[config.mk]
export PLATFORM = ihp-sg13g2
export DESIGN_NAME = hybrid_cache_memarb
export DESIGN_NICKNAME = d
export VERILOG_FILES = /design/src/rtl/hybrid_cache_pkg.sv /design/src/rtl/hybrid_cache_rrpick.sv /design/src/rtl/hybrid_cache_memarb.sv
export SDC_FILE = /design/constraint.sdc
export NUM_CORES = 1
export LEC_CHECK = 0
export ABC_AREA = 1
export ABC_CLOCK_PERIOD_IN_PS = 1410
export BUFFER_PORTS_ARGS = -buffer_cell sg13g2_buf_2
export CAP_MARGIN = 10
export CELL_PAD_IN_SITES_DETAIL_PLACEMENT = 1
export CELL_PAD_IN_SITES_GLOBAL_PLACEMENT = 1
export CORE_ASPECT_RATIO = 2
export CORE_MARGIN = 17
export CORE_UTILIZATION = 21
export CTS_CLUSTER_DIAMETER = 150
export CTS_CLUSTER_SIZE = 6
export DETAILED_ROUTE_END_ITERATION = 6
export PLACE_DENSITY = 0.95
export SYNTH_ARGS = -nofsm -noshare
export SYNTH_HDL_FRONTEND = slang
export SYNTH_SLANG_ARGS = --single-unit
[constraint.sdc]
create_clock -name clk -period 1.41 [get_ports clk]
set_input_delay 0.0705 -clock clk [delete_from_list [all_inputs] [get_ports clk]]
set_output_delay 0.0705 -clock clk [all_outputs]
set_load 0.005 [all_outputs]
[src/rtl/hybrid_cache_pkg.sv]
// hybrid_cache_pkg: shared arbiter state encoding and burst-length default
package hybrid_cache_pkg;
  typedef enum logic [1:0] {IDLE, GRANT, DRAIN} arb_state_e;
  localparam int BURSTLEN_DEF = 16;
endpackage

[src/rtl/hybrid_cache_rrpick.sv]
// hybrid_cache_rrpick: combinational round-robin picker, first requester at or after i_ptr wins
module hybrid_cache_rrpick #(
  parameter int N  = 4,
  parameter int IW = (N > 1) ? $clog2(N) : 1
) (
  input  logic [N-1:0]  i_req,
  input  logic [IW-1:0] i_ptr,
  output logic [N-1:0]  o_onehot,
  output logic [IW-1:0] o_idx
);
  logic          w_found;
  logic [IW-1:0] w_c;
  always_comb begin
    w_found = 1'b0;
    w_c     = '0;
    o_idx   = '0;
    for (int k = 0; k < N; k++) begin
      w_c = IW'((int'(i_ptr) + k) % N);
      if (!w_found && i_req[w_c]) begin
        w_found = 1'b1;
        o_idx   = w_c;
      end
    end
    o_onehot = w_found ? N'(1) << o_idx : '0;
  end
endmodule

[src/rtl/hybrid_cache_memarb.sv]
// hybrid_cache_memarb: round-robin arbiter sharing one memory port among NLINES cache lines.
// Define HYBRID_CACHE_MEMARB_STATS_EN to add per-line saturating grant counters on arb_grant_cnt.
module hybrid_cache_memarb
  import hybrid_cache_pkg::*;
#(
  parameter int NLINES   = 4,
  parameter int ADDRBITS = 32,
  parameter int DATABITS = 32,
  parameter int BURSTLEN = BURSTLEN_DEF
) (
  input  logic                         clk,
  input  logic                         reset,
  input  logic [NLINES*ADDRBITS-1:0]   line_mem_addr,
  input  logic [NLINES*DATABITS-1:0]   line_mem_in,
  input  logic [NLINES-1:0]            line_mem_rdreq,
  input  logic [NLINES-1:0]            line_mem_wrreq,
  output logic [NLINES-1:0]            line_mem_out_valid,
  output logic [NLINES-1:0]            line_pause,
  output logic [DATABITS-1:0]          line_mem_out,
  output logic [ADDRBITS-1:0]          mem_addr,
  output logic [DATABITS-1:0]          mem_in,
  output logic                         mem_rdreq,
  output logic                         mem_wrreq,
  input  logic [DATABITS-1:0]          mem_out,
  input  logic                         mem_out_valid
`ifdef HYBRID_CACHE_MEMARB_STATS_EN
  , output logic [NLINES*16-1:0]       arb_grant_cnt
`endif
);
  localparam int IW = (NLINES > 1) ? $clog2(NLINES) : 1;
  localparam int CW = $clog2(BURSTLEN + 1);
  localparam logic [IW-1:0] LAST = IW'(NLINES - 1);
  arb_state_e        r_state;
  logic [IW-1:0]     r_gnt_idx, r_rr_ptr, r_rd_tag, w_pick_idx;
  logic [CW-1:0]     r_beat_cnt;
  logic              r_rd_tag_valid, w_any, w_grant, w_g_req, w_beat, w_exit;
  logic [NLINES-1:0] w_pick_onehot;

  hybrid_cache_rrpick #(.N(NLINES), .IW(IW)) u_pick (
    .i_req    (line_mem_rdreq | line_mem_wrreq),
    .i_ptr    (r_rr_ptr),
    .o_onehot (w_pick_onehot),
    .o_idx    (w_pick_idx)
  );

  // Outputs are gated by reset so the reset cycle itself is already quiet
  assign w_any        = |w_pick_onehot;
  assign w_grant      = !reset && r_state == GRANT;
  assign w_g_req      = line_mem_rdreq[r_gnt_idx] | line_mem_wrreq[r_gnt_idx];
  assign w_beat       = w_grant && w_g_req;
  assign w_exit       = !w_g_req || r_beat_cnt == CW'(BURSTLEN - 1);
  assign mem_addr     = line_mem_addr[r_gnt_idx*ADDRBITS +: ADDRBITS];
  assign mem_in       = line_mem_in[r_gnt_idx*DATABITS +: DATABITS];
  assign mem_rdreq    = w_grant && line_mem_rdreq[r_gnt_idx];
  assign mem_wrreq    = w_grant && line_mem_wrreq[r_gnt_idx];
  assign line_pause   = w_grant ? ~(NLINES'(1) << r_gnt_idx) : '1;
  assign line_mem_out = mem_out;

  always_comb begin
    line_mem_out_valid = '0;
    if (!reset && mem_out_valid && r_rd_tag_valid) line_mem_out_valid[r_rd_tag] = 1'b1;
  end

  always_ff @(posedge clk)
    if (reset) begin
      r_state        <= IDLE;
      r_gnt_idx      <= '0;
      r_rr_ptr       <= '0;
      r_beat_cnt     <= '0;
      r_rd_tag       <= '0;
      r_rd_tag_valid <= 1'b0;
    end else begin
      r_rd_tag_valid <= mem_rdreq && !mem_wrreq;
      if (mem_rdreq) r_rd_tag <= r_gnt_idx;
      case (r_state)
        IDLE: if (w_any) begin
          r_gnt_idx  <= w_pick_idx;
          r_beat_cnt <= '0;
          r_state    <= GRANT;
        end
        GRANT: begin
          if (w_beat && r_beat_cnt != CW'(BURSTLEN)) r_beat_cnt <= r_beat_cnt + 1'b1;
          if (w_exit) begin
            r_state  <= DRAIN;
            r_rr_ptr <= r_gnt_idx == LAST ? '0 : r_gnt_idx + 1'b1;
          end
        end
        default: r_state <= IDLE;
      endcase
    end

`ifdef HYBRID_CACHE_MEMARB_STATS_EN
  logic [NLINES*16-1:0] r_grant_cnt;
  always_ff @(posedge clk)
    for (int i = 0; i < NLINES; i++)
      if (reset) r_grant_cnt[i*16 +: 16] <= '0;
      else if (r_state == IDLE && w_pick_onehot[i] && r_grant_cnt[i*16 +: 16] != 16'hFFFF)
        r_grant_cnt[i*16 +: 16] <= r_grant_cnt[i*16 +: 16] + 1'b1;
  assign arb_grant_cnt = r_grant_cnt;
`endif
endmodule

======== Word-level counts from Yosys, hierarchy flattened ========
Cells that the tools add are included.
operators by class
  $add $sub $neg .......................... 5
  magnitude comparators ................... 7
  equality and inequality tests ........... 7
  shifts and indexed selects .............. 4
  muxes and demuxes ....................... 32
  bitwise gates (word level) .............. 3
  reductions and logical operators ........ 26
operators by type and width
  operator             count
  $shiftx 128x8->32    2
  $lt 2x3->1 const B   6
  $mux 2               7
  $bmux 1 s2           6
  $logic_and 1x1->1    12
  $mux 4               3
  $mux 1               11
  $mux 5               2
  $pmux 5 s2           1
  $shl 1x2->4 const A  2
  $logic_not 1->1      6
  $reduce_and 2->1     3
  $add 5x1->5 const B  1
  $eq 5x4->1 const B   1
  $ne 5x5->1 const B   1
  $add 2x1->2 const B  2
  $add 2x2->2 const B  2
  $ne 2x2->1 const B   2
  $not 4->4            1
  $or 4x4->4           1
  $pmux 2 s2           1
  $reduce_or 4->1      1
  $reduce_and 3->1     1
  $demux 1 s2          1
  other kinds (8)      8
storage, ports and cells
  bits in registers ....................... 14

======== Depth between registers and ports, before layout ========
Gate-level depths: netlist of run 1.
  depth in word-level cells ............... 18
  gate-level depth with buffers ........... 11

======== Modules after synthesis ========
From an unflattened synthesis of run 1, not the netlist that was laid out.
unflattened totals
  cell total of the unflattened synthesis .. 435
  area, all modules ....................... 4,464.0 µm²
by module, submodules not included
  module               instances  cells an instance  area each (µm²)  sequential area each (µm²)
  hybrid_cache_memarb  1          377                3,932.4          685.8
  hybrid_cache_rrpick  1          58                 531.6            0.0

======== Worst setup path before layout of run 1 ========
No wires, ideal clock.
  kind .................................... reg2reg
  start point ............................. register r_gnt_idx[0]
  end point ............................... register r_rr_ptr[1]
  setup time .............................. 129 ps
  data arrival time ....................... 815 ps
  setup slack ............................. 466 ps
  stages on the path, launching flop included .. 12
  cell sequence ........................... dfrbpq_1 -> nand2_1 -> inv_2 -> nand2_1 -> nand2_1 -> nor2_1 -> nand2_2 -> nand2_1 -> nand2_2 -> inv_1 -> nor2_1 -> nor3_1
on the way
  longest elaborated chain between the ends .. 6
  elaborated cells on any way between the ends .. 11
RTL lines
  item                          RTL line                   RTL
  from (decl)                   hybrid_cache_memarb.sv:34  logic [IW-1:0] r_gnt_idx, r_rr_ptr, r_rd_tag, w_pick_idx;
  from (signal assigned)        hybrid_cache_memarb.sv:77  r_gnt_idx <= w_pick_idx;
  $bmux 1 s2                    hybrid_cache_memarb.sv:49  assign w_g_req = line_mem_rdreq[r_gnt_idx] | line_mem_wrreq[r_gnt_idx];
  $mux 1 (implied by the code)  hybrid_cache_memarb.sv:49
  $or 1x1->1                    hybrid_cache_memarb.sv:49
  $logic_not 1->1               hybrid_cache_memarb.sv:51  assign w_exit = !w_g_req || r_beat_cnt == CW'(BURSTLEN - 1);
  $logic_or 1x1->1              hybrid_cache_memarb.sv:51
  $reduce_and 2->1 (no line)    n/a
  to (signal assigned)          hybrid_cache_memarb.sv:85  r_rr_ptr <= r_gnt_idx == LAST ? '0 : r_gnt_idx + 1'b1;
  to (decl)                     hybrid_cache_memarb.sv:34
Several ways; a longest one is shown, not always the timed one. The select of a mux whose other input is x is not followed.
A chain may end at the register's enable or synchronous reset.

======== Worst setup path after layout of run 1 ========
  start point ............................. register r_gnt_idx[1]
  end point ............................... output mem_addr[29]
on the way
  longest elaborated chain between the ends .. 1
RTL lines
  item               RTL line                   RTL
  $shiftx 128x8->32  hybrid_cache_memarb.sv:52  assign mem_addr = line_mem_addr[r_gnt_idx*ADDRBITS +: ADDRBITS];
  to (decl)          hybrid_cache_memarb.sv:20  output logic [ADDRBITS-1:0] mem_addr,
Every way passes these cells.

==> results of run 1 <==
-- metal layers --
metal   track usage, %  up-vias
Metal4          0.5328        2
Metal2           26.35     1991
Metal1               -     2156
Metal5               0        -
Metal3           13.69      169
-- critical path, stage by stage, from the launching register on --
cell and delay, ps:
dfrbpq_1 220, inv_2 60, nor2_2 150, buf_2 180, buf_1 190, a22oi_1 120
nand2_1 60, buf_2 90
-- power breakdown --
group / internal [uW] / total, uW / switching, uW
registers: 676 / 757 / 81.6
logic: 1650 / 3650 / 2000
clock network: 157 / 255 / 97.3
-- synth_stat cells --
master	number
nor4_1	1
buf_4	1
inv_8	1
buf_8	1
inv_4	3
inv_1	17
nor2_1	21
nand2b_1	3
buf_1	60
a21oi_1	7
xnor2_1	1
nor3_1	8
nand2_2	6
nand3_1	13
nor2_2	5
inv_2	2
nor2b_1	5
xor2_1	1
tiehi	1
dfrbpq_1	14
nor2b_2	2
a21o_1	1
nand2_1	108
o21ai_1	8
a22oi_1	128
-- stage by stage --
| step | setup WS [ps] | std cells |
|---|---|---|
| floorplan | 465.8 | 431 |
| global placement | 249.7 | 757 |
| detailed placement | 190.7 | 757 |
| CTS | 39.66 | 760 |
| global route | 2.663 | 760 |
| finish | 123.8 | 760 |
-- flip-flops by register name, summed over array words and instances (netlist names) --
signal / count
r_beat_cnt: 5
r_gnt_idx: 2
r_rd_tag: 2
r_rr_ptr: 2
r_state: 2
r_rd_tag_valid: 1
-- area by class of cell --
cell class                      instances  area, um2  area share, %
Clock buffer                            3      70.76         0.9512
Sequential cell                        14      685.8          9.220
Timing Repair Buffer                  388       3495          46.98
Multi-Input combinational cell        318       2927          39.34
Inverter                               23      159.7          2.146
Tie cell                               14      101.6          1.366
-- final timing paths --
check                endpoint  slack, ps  depth (start not counted)
max              mem_addr[29]        120                          7
min          line_mem_out[21]        140                          0
max reg2reg     r_beat_cnt[2]        210                         10
min reg2reg     r_beat_cnt[0]        290                          1
-- repair_timing --
item / 4_1_cts / 5_1_grt
setup buffers: 0 / 0
gates resized for setup: 0 / 10
endpoints found under the setup margin: 0 / 40
-- logic make-up (layout without fill, tap and decap cells) --
logic type | after synthesis | after routing | share of synthesized area (%)
xor+xnor | 2 | 2 | 0.6837
buf+inv | 85 | 414 | 14.87
compound gates | 144 | 144 | 36.21
other cells | 1 | 14 | 0.1709
flops | 14 | 14 | 16.15
simple gates | 172 | 172 | 31.92
==> out/qor.yml, run 1 <==
cts.sinks: 14
p_per_area_mw_per_mm2: 626.2
worstSetupStartpoint: "r_gnt_idx[1]"
grt_setup_unrepaired: "false"
wl_metal3_um: 10010
synth_area_per_cell_um2: 10.17
layout_commonest_cell: "buf_2"
cts_tree: "done"
nets: 1061
antenna_found_initial: 0
cts.clk_slew.worst_paths_ps: 30
cts-root-buf: "buf_8"
min_from: "mem_out[21]"
numCtsBuffers: 3
layout_common_cells: "buf_2, a22oi_1, nand2_1"
wl_metal4_um: 1130
synth-seq-cells: 14
endpoint_kind: "primary output"
post-route-util_pct: 37.73
grt_usage_pct: 9.809
critPathLaunchType: "flop"
drc: 0
arrival_ps: 1220
syn_area_mm2: 0.004251
drv_fanout: 0
boundaryPins: 405
worst_ir_drop_vdd_mv: 7.356
drive_gt1_share_pct: 49.74
syn_to_final_growth_pct: 74.99
critPathKind: "flop to primary output"
hold_viol: 0
hpwl_um: 22490
postSynthCellCount: 418
outcome: "finished, final reports clean"
firstDrtPassIters: 5
dieArea_mm2: 0.03166
yosys.area.top_type_share_pct: 32.70
p_total_uw: 4658
viasPerCell: 5.682
gp_congestion: 0.6033
clock_skew_ps: 1.354
cp_data_required_time_ps: 1340
period_minus_slack_ps: 1286
fillCellCount: 1678
worst_hold_slack_ps: 141.0
start_util_pct: 21.56
grt_overflow_total: 0
period_share_pct: 91.22
clock_latency_ps: 130
insertedDiodeCount: 0
die_h_um: 235.2
clockBufferDepth: 2
drv_cap: 0
tns_ps: 0
synth_top_area_cell: "a22oi_1"
yosysChipArea_mm2: 0.004246
hp-class: "input port to primary output"
wl_per_cell_um: 32.69
grt_pass1_vias: 4320
path_max_fanout: 8
htree_levels: 1
fmax_mhz: 777.5
metal2_length_um: 13710
grt_max_degree: 9
leakagePower_uw: 0.7162
synth_cell_types: 25
placed_cell_area_mm2: 0.007350
die_w_um: 134.6
synthTopCellsByArea: "a22oi_1, nand2_1, dfrbpq_1"
setup_viol: 0
reg2reg_from: "r_gnt_idx[1]"
slew_violations: 0
ant_nets: 0
taps: 0
slew_headroom_pct: 90.02
tightest_slew_ps: 250.2
final_area_mm2: 0.007439
wl_um: 24850
yosys_warnings: 1
postCtsHoldBufs: 0
core_region_area_mm2: 0.01972
num_vias: 4318
dr.first_iter.drc_count: 336
port_buffers: 340
yosysSeqAreaShare_pct: 16.15
floorplan.rows: 52
highest_layer: "Metal5"
grt_pass1_wl_um: 34110
Note: power is estimated with default switching activity, not from simulation.
==> inputs of run 2 (changes only) <==
Settings changed: ABC_AREA 1 to 0, CORE_UTILIZATION 21 to 25.
==> run 2 against run 1 <==
Compared with the run above:
- largest cell class is now multi-input gates
- clock skew about the same
- first-iteration DRC count up 32%
- sequential share of layout area down 0.35 points
- critical path type unchanged
- combinational power down 36%
- non-clock buffer count down 16
- fmax down 0.83%
- via count down 20%
- clock power up 5%
- final area up 4.2%
- largest power group unchanged
- area after synthesis up 11%
- setup slack worse by 11 ps
- cell count down 25%
==> out/qor.yml, run 2 <==
yosysSeqAreaShare_pct: 14.55  # was 16.15%
cts_tree: "done"  # unchanged
cts_setup_buffers: 0  # unchanged
dieArea_mm2: 0.02991  # was 0.03166 mm2
viasPerCell: 6.047  # was 5.682
syn_area_mm2: 0.004714  # was 0.004251 mm2
ff_latch_area_um2: 687.7  # was 685.8 um2
yosysMostFrequentCell: "mux4_1"  # was a22oi_1
r2r_slack_ps: 280  # was 210 ps
grt_max_degree: 9  # unchanged
dr.first_iter.drc_count: 443  # was 336
die_w_um: 131.1  # was 134.6 um
p_per_area_mw_per_mm2: 420.4  # was 626.2 mW/mm2
cp_top_family: "buffers and inverters"  # unchanged
grt_overflow_total: 0  # unchanged
arrival_ps: 1230  # was 1220 ps
tns_ps: 0  # unchanged
synth_area_per_cell_um2: 19.56  # was 10.17 um2
slew_violations: 0  # unchanged
worst_ir_drop_vdd_mv: 4.358  # was 7.356 mV
fillCellCount: 1337  # was 1678
whs_path_depth: 0  # unchanged
wl_per_cell_um: 42.11  # was 32.69 um
worst_hold_slack_ps: 141.0  # unchanged
yosys.area.top_type_share_pct: 53.35  # was 32.70%
critPathKind: "flop to primary output"  # unchanged
post-route-util_pct: 42.52  # was 37.73%
largest_reg_flops: 5  # unchanged
floorplan.rows: 50  # was 52
taps: 0  # unchanged
die_h_um: 228.2  # was 235.2 um
antenna_found_initial: 0  # unchanged
critPathLaunchType: "flop"  # unchanged
firstDrtPassIters: 4  # was 5
layout_commonest_cell: "buf_2"  # unchanged
core_region_area_mm2: 0.01823  # was 0.01972 mm2
multiInputGateArea_mm2: 0.003484  # was 0.002927 mm2
period_minus_slack_ps: 1297  # was 1286 ps
cts.sinks: 14  # unchanged
r2r_end: "r_rr_ptr[1]"  # was r_beat_cnt[2]
drive_gt1_share_pct: 63.05  # was 49.74%
synthTopCellsByArea: "mux4_1, dfrbpq_1, buf_1"  # was a22oi_1, nand2_1, dfrbpq_1
layout_setup_ws_ps: 113.1  # was 123.8 ps
cp_slowest_cell: "dfrbpq_1"  # unchanged
nets: 872  # was 1061
fmax_mhz: 771.1  # was 777.5 MHz
gp_congestion: 0.6537  # was 0.6033
grt_pass1_vias: 3594  # was 4320
endpoint_kind: "primary output"  # unchanged
postSynthCellCount: 241  # was 418
yosys_warnings: 1  # unchanged
drc: 0  # unchanged
start_util_pct: 25.85  # was 21.56%
outcome: "finished, final reports clean"  # unchanged
hp-class: "input port to primary output"  # unchanged
clockBufferDepth: 2  # unchanged
cp_data_required_time_ps: 1340  # about the same
reg2reg_depth: 4  # was 10
synthTopCellsByCount: "mux4_1, buf_1, dfrbpq_1, buf_2"  # was a22oi_1, nand2_1, buf_1, nor2_1, inv_1
port_buffers: 340  # unchanged
postCtsHoldBufs: 0  # unchanged
ys.flop_type: "dfrbpq_1"  # unchanged
max_stage_delay_ps: 270  # was 220 ps
path_buf_inv: 4  # unchanged
drv_cap: 0  # unchanged
layout_common_cells: "buf_2, mux4_1, buf_1"  # was buf_2, a22oi_1, nand2_1
setup_viol: 0  # unchanged
synth_cell_types: 33  # was 25
min_from: "mem_out[10]"  # was mem_out[21]
grt_setup_unrepaired: "false"  # unchanged
synth-seq-cells: 14  # unchanged
num_vias: 3453  # was 4318
ctsResizeCount: 0  # unchanged
numCtsBuffers: 3  # unchanged
hold_viol: 0  # unchanged
syn_to_final_growth_pct: 64.47  # was 74.99%
path_cells: "buf_2 > buf_1 > buf_1 > mux4_1 > buf_2"  # was inv_2 > nor2_2 > buf_2 > buf_1 > a22oi_1 > nand2_1 > buf_2
p_total_uw: 3259  # was 4658 uW
period_share_pct: 91.98  # was 91.22%
hold_end: "line_mem_out[10]"  # was line_mem_out[21]
grt_pass1_wl_um: 32580  # was 34110 um
boundaryPins: 405  # unchanged
drv_fanout: 0  # unchanged
leakagePower_uw: 0.6500  # was 0.7162 uW
cts-root-buf: "buf_8"  # unchanged
tightest_slew_ps: 266.3  # was 250.2 ps
grt_usage_pct: 10.43  # was 9.809%
clock_latency_ps: 130  # about the same
place_ws_ps: 175.0  # was 190.7 ps
htree_levels: 1  # unchanged
cts.clk_slew.worst_paths_ps: 30  # about the same
insertedDiodeCount: 0  # unchanged
clock_skew_ps: 1.549  # was 1.354 ps
regMostFlops: "r_beat_cnt"  # unchanged
hpwl_um: 22220  # was 22490 um
synth_top_area_cell: "mux4_1"  # was a22oi_1
reg2reg_from: "r_gnt_idx[0]"  # was r_gnt_idx[1]
slew_headroom_pct: 89.38  # was 90.02%
wl_um: 24040  # was 24850 um
path_max_fanout: 8  # unchanged
ant_nets: 0  # unchanged
run 2: cell types whose count changed after synthesis, sizes merged, moves of 3 or more:
| cell | delta |
|---|---|
| inv | -14 |
| a21oi | -4 |
| a221oi | +3 |
| or2 | +5 |
| nor2 | -14 |
| nand3 | -3 |
| buf | -4 |
| nand2 | -106 |
| nor4 | +10 |
| a22oi | -123 |
| mux4 | +66 |
| nor3 | -6 |
| mux2 | +5 |
| and2 | +3 |
run 2: stage by stage:
stage	area (um2)	std cells
2_1_floorplan	4808	254
3_3_place_gp	7677	568
3_5_place_dp	7677	568
4_1_cts	7747	571
5_1_grt	7753	571
6_report	7753	571
run 2: worst max-delay path by stage:
stage	endpoint	slack (ps)	start	depth (start not counted)
after global routing	mem_addr[1]	30	r_gnt_idx[0]	5
after floorplan	r_rr_ptr[1]	410	r_gnt_idx[0]	6
after CTS	mem_addr[1]	20	r_gnt_idx[1]	3
final	mem_addr[1]	110	r_gnt_idx[0]	5
after detailed placement	mem_addr[1]	180	r_gnt_idx[1]	3
after global placement	mem_addr[16]	210	r_gnt_idx[1]	4
run 2: final cells by class:
cell class	count	area share, %
tie	14	1.311
timing repair buffer	372	43.32
clock buffer	3	0.9127
inverter	9	0.6553
sequential	14	8.870
multi-input combinational	159	44.93
run 2: power breakdown:
group	internal [uW]	switching, uW
Clock	158	109
Combinational	1450	864
Sequential	618	56.8
Total	2230	1030
run 2: metal layers:
| layer | global-route usage, % | up-vias | part of all wire [%] | routed length, um |
|---|---|---|---|---|
| Metal1 | - | 1667 | - | - |
| Metal2 | 27.42 | 1632 | 50 | 12130 |
| Metal3 | 15.24 | 154 | 44 | 10630 |
| Metal4 | 0.8266 | 0 | 5.3 | 1274 |
| Metal5 | 0 | - | 0 | 0 |
run 2: worst reg2reg max path, stage by stage (launching register included):
cell and delay, ps:
dfrbpq_1 270, mux4_1 320, or2_1 200, mux2_1 160, nand3_1 60
run 2: logic make-up (layout without fill, tap and decap cells):
group | Yosys count | in the layout | synth area share, %
muxes | 71 | 71 | 55.28
buffers and inverters | 67 | 384 | 11.39
and+or+nand+nor | 65 | 65 | 13.32
AOI/OAI and AO/OA | 22 | 22 | 5.000
DFF | 14 | 14 | 14.55
other | 1 | 14 | 0.1540
xor gates and xnor gates | 1 | 1 | 0.3079
==> inputs of run 3 (changes only) <==
Settings changed: REMOVE_ABC_BUFFERS set to 1.
==> run 3 against run 2 <==
Compared with the run above:
- power increased by 0.89%
- via count increased by 3.0%
- utilization about the same
- routed wire length increased by 11%
- sequential share of layout area about the same
- fmax decreased by 1.4%
- clock skew about the same
- global-route usage increased by 1.3 points
- highest routed layer is now Metal5
- register-to-register slack got worse by 90 ps
- die area unchanged
- critical endpoint is now mem_addr[12]
- flip-flop and latch count unchanged
==> out/qor.yml, run 3 (synthesis gave the netlist of run 2 again) <==
boundaryPins: 405  # unchanged
hpwl_um: 24490  # was 22220 um
endpoint_kind: "primary output"  # unchanged
wl_per_cell_um: 46.80  # was 42.11 um
r2r_slack_ps: 190  # was 280 ps
num_vias: 3555  # was 3453
cts_tree: "done"  # unchanged
grt_pass1_vias: 3847  # was 3594
firstDrtPassIters: 4  # unchanged
tightest_slew_ps: 362.5  # was 266.3 ps
hp-class: "input port to primary output"  # unchanged
grt_setup_unrepaired: "false"  # unchanged
dr.first_iter.drc_count: 423  # was 443
core_region_area_mm2: 0.01823  # unchanged
min_from: "mem_out[27]"  # was mem_out[10]
insertedDiodeCount: 0  # unchanged
clock_latency_ps: 130  # about the same
setup_viol: 0  # unchanged
wl_um: 26770  # was 24040 um
floorplan.rows: 50  # unchanged
fillCellCount: 1334  # was 1337
clock_skew_ps: 1.209  # was 1.549 ps
hold_end: "line_mem_out[27]"  # was line_mem_out[10]
slew_violations: 0  # unchanged
worst_ir_drop_vdd_mv: 3.159  # was 4.358 mV
htree_levels: 1  # unchanged
largest_reg_flops: 5  # unchanged
hold_viol: 0  # unchanged
r2r_end: "r_rr_ptr[1]"  # unchanged
port_buffers: 340  # unchanged
gp_congestion: 0.7552  # was 0.6537
syn_to_final_growth_pct: 64.43  # was 64.47%
cts.sinks: 14  # unchanged
viasPerCell: 6.215  # was 6.047
path_cells: "buf_2 > buf_2 > mux4_1 > buf_2"  # was buf_2 > buf_1 > buf_1 > mux4_1 > buf_2
postCtsHoldBufs: 0  # unchanged
period_share_pct: 93.29  # was 91.98%
taps: 0  # unchanged
drc: 0  # unchanged
antenna_found_initial: 0  # unchanged
drive_gt1_share_pct: 63.46  # was 63.05%
path_max_fanout: 8  # unchanged
fmax_mhz: 760.2  # was 771.1 MHz
critPathKind: "flop to primary output"  # unchanged
cts.clk_slew.worst_paths_ps: 30  # about the same
post-route-util_pct: 42.51  # was 42.52%
numCtsBuffers: 3  # unchanged
drv_fanout: 0  # unchanged
nets: 873  # was 872
whs_path_depth: 0  # unchanged
p_total_uw: 3288  # was 3259 uW
die_w_um: 131.1  # unchanged
reg2reg_depth: 4  # unchanged
grt_pass1_wl_um: 35870  # was 32580 um
layout_commonest_cell: "buf_2"  # unchanged
grt_overflow_total: 0  # unchanged
p_per_area_mw_per_mm2: 424.2  # was 420.4 mW/mm2
grt_usage_pct: 11.73  # was 10.43%
grt_max_degree: 9  # unchanged
clockBufferDepth: 2  # unchanged
layout_common_cells: "buf_2, mux4_1, buf_1"  # unchanged
regMostFlops: "r_beat_cnt"  # unchanged
dieArea_mm2: 0.02991  # unchanged
leakagePower_uw: 0.6479  # was 0.6500 uW
drv_cap: 0  # unchanged
max_stage_delay_ps: 290  # was 270 ps
outcome: "finished, final reports clean"  # unchanged
period_minus_slack_ps: 1315  # was 1297 ps
start_util_pct: 25.85  # unchanged
cp_common_cell: "buf_2"
reg2reg_from: "r_gnt_idx[0]"  # unchanged
cp_data_required_time_ps: 1340  # about the same
cp_slowest_cell: "mux4_1"  # was dfrbpq_1
slew_headroom_pct: 85.54  # was 89.38%
cts-root-buf: "buf_8"  # unchanged
die_h_um: 228.2  # unchanged
critPathLaunchType: "flop"  # unchanged
ant_nets: 0  # unchanged
arrival_ps: 1240  # was 1230 ps
-- run 3: final cells by class --
cell class | count | area [um2] | share of cell area, %
inverter | 9 | 50.80 | 0.6554
clock buffer | 3 | 70.76 | 0.9129
multi-input combinational | 159 | 3484 | 44.94
tie | 14 | 101.6 | 1.311
sequential | 14 | 685.8 | 8.848
timing repair buffer | 373 | 3358 | 43.33
-- run 3: worst max-delay path by stage --
stage | slack [ps] | depth (start not counted) | startpoint | end
after detailed placement | 90 | 5 | r_gnt_idx[0] | mem_addr[12]
after floorplan | -1500 | 4 | r_gnt_idx[1] | r_rr_ptr[1]
after global placement | 200 | 5 | r_gnt_idx[0] | mem_addr[2]
after CTS | 10 | 5 | r_gnt_idx[0] | mem_addr[12]
after global routing | 10 | 5 | r_gnt_idx[1] | mem_in[27]
final | 90 | 4 | r_gnt_idx[1] | mem_addr[12]
-- run 3: critical path: cells and delay by family, from the launching register on --
family                 cells  cell delay [ps]
buffers and inverters      3              560
muxes                      1              290
DFF                        1              260
-- run 3: power breakdown --
group          internal (uW)  switching [uW]
Combinational           1450             911
Clock                    157            96.4
Sequential               617            53.1
Total                   2230            1060
-- run 3: stage by stage --
| stage | cells | setup WS (ps) | TNS, ps | hold slack (ps) | cell area, um2 |
|---|---|---|---|---|---|
| detailed placement | 569 | 92.01 | 0 | 141.0 | 7666 |
| global placement | 569 | 197.5 | 0 | 141.0 | 7666 |
| floorplan | 196 | -1500 | -101670 | 123.2 | 4322 |
| finish | 572 | 94.54 | 0 | 141.0 | 7751 |
| CTS | 572 | 12.32 | 0 | 141.0 | 7740 |
| global route | 572 | 12.79 | 0 | 141.1 | 7751 |
-- run 3: timing repair --
action | 4_1_cts | 5_1_grt
setup buffers | 0 | 0
resized for setup | 2 | 4
endpoints found under the setup margin | 9 | 17
-- run 3: per-layer routing --
metal	GRT usage [%]	wire length (um)
Metal2	29.20	13010
Metal3	17.83	12070
Metal4	1.129	1451
Metal5	0.3582	232
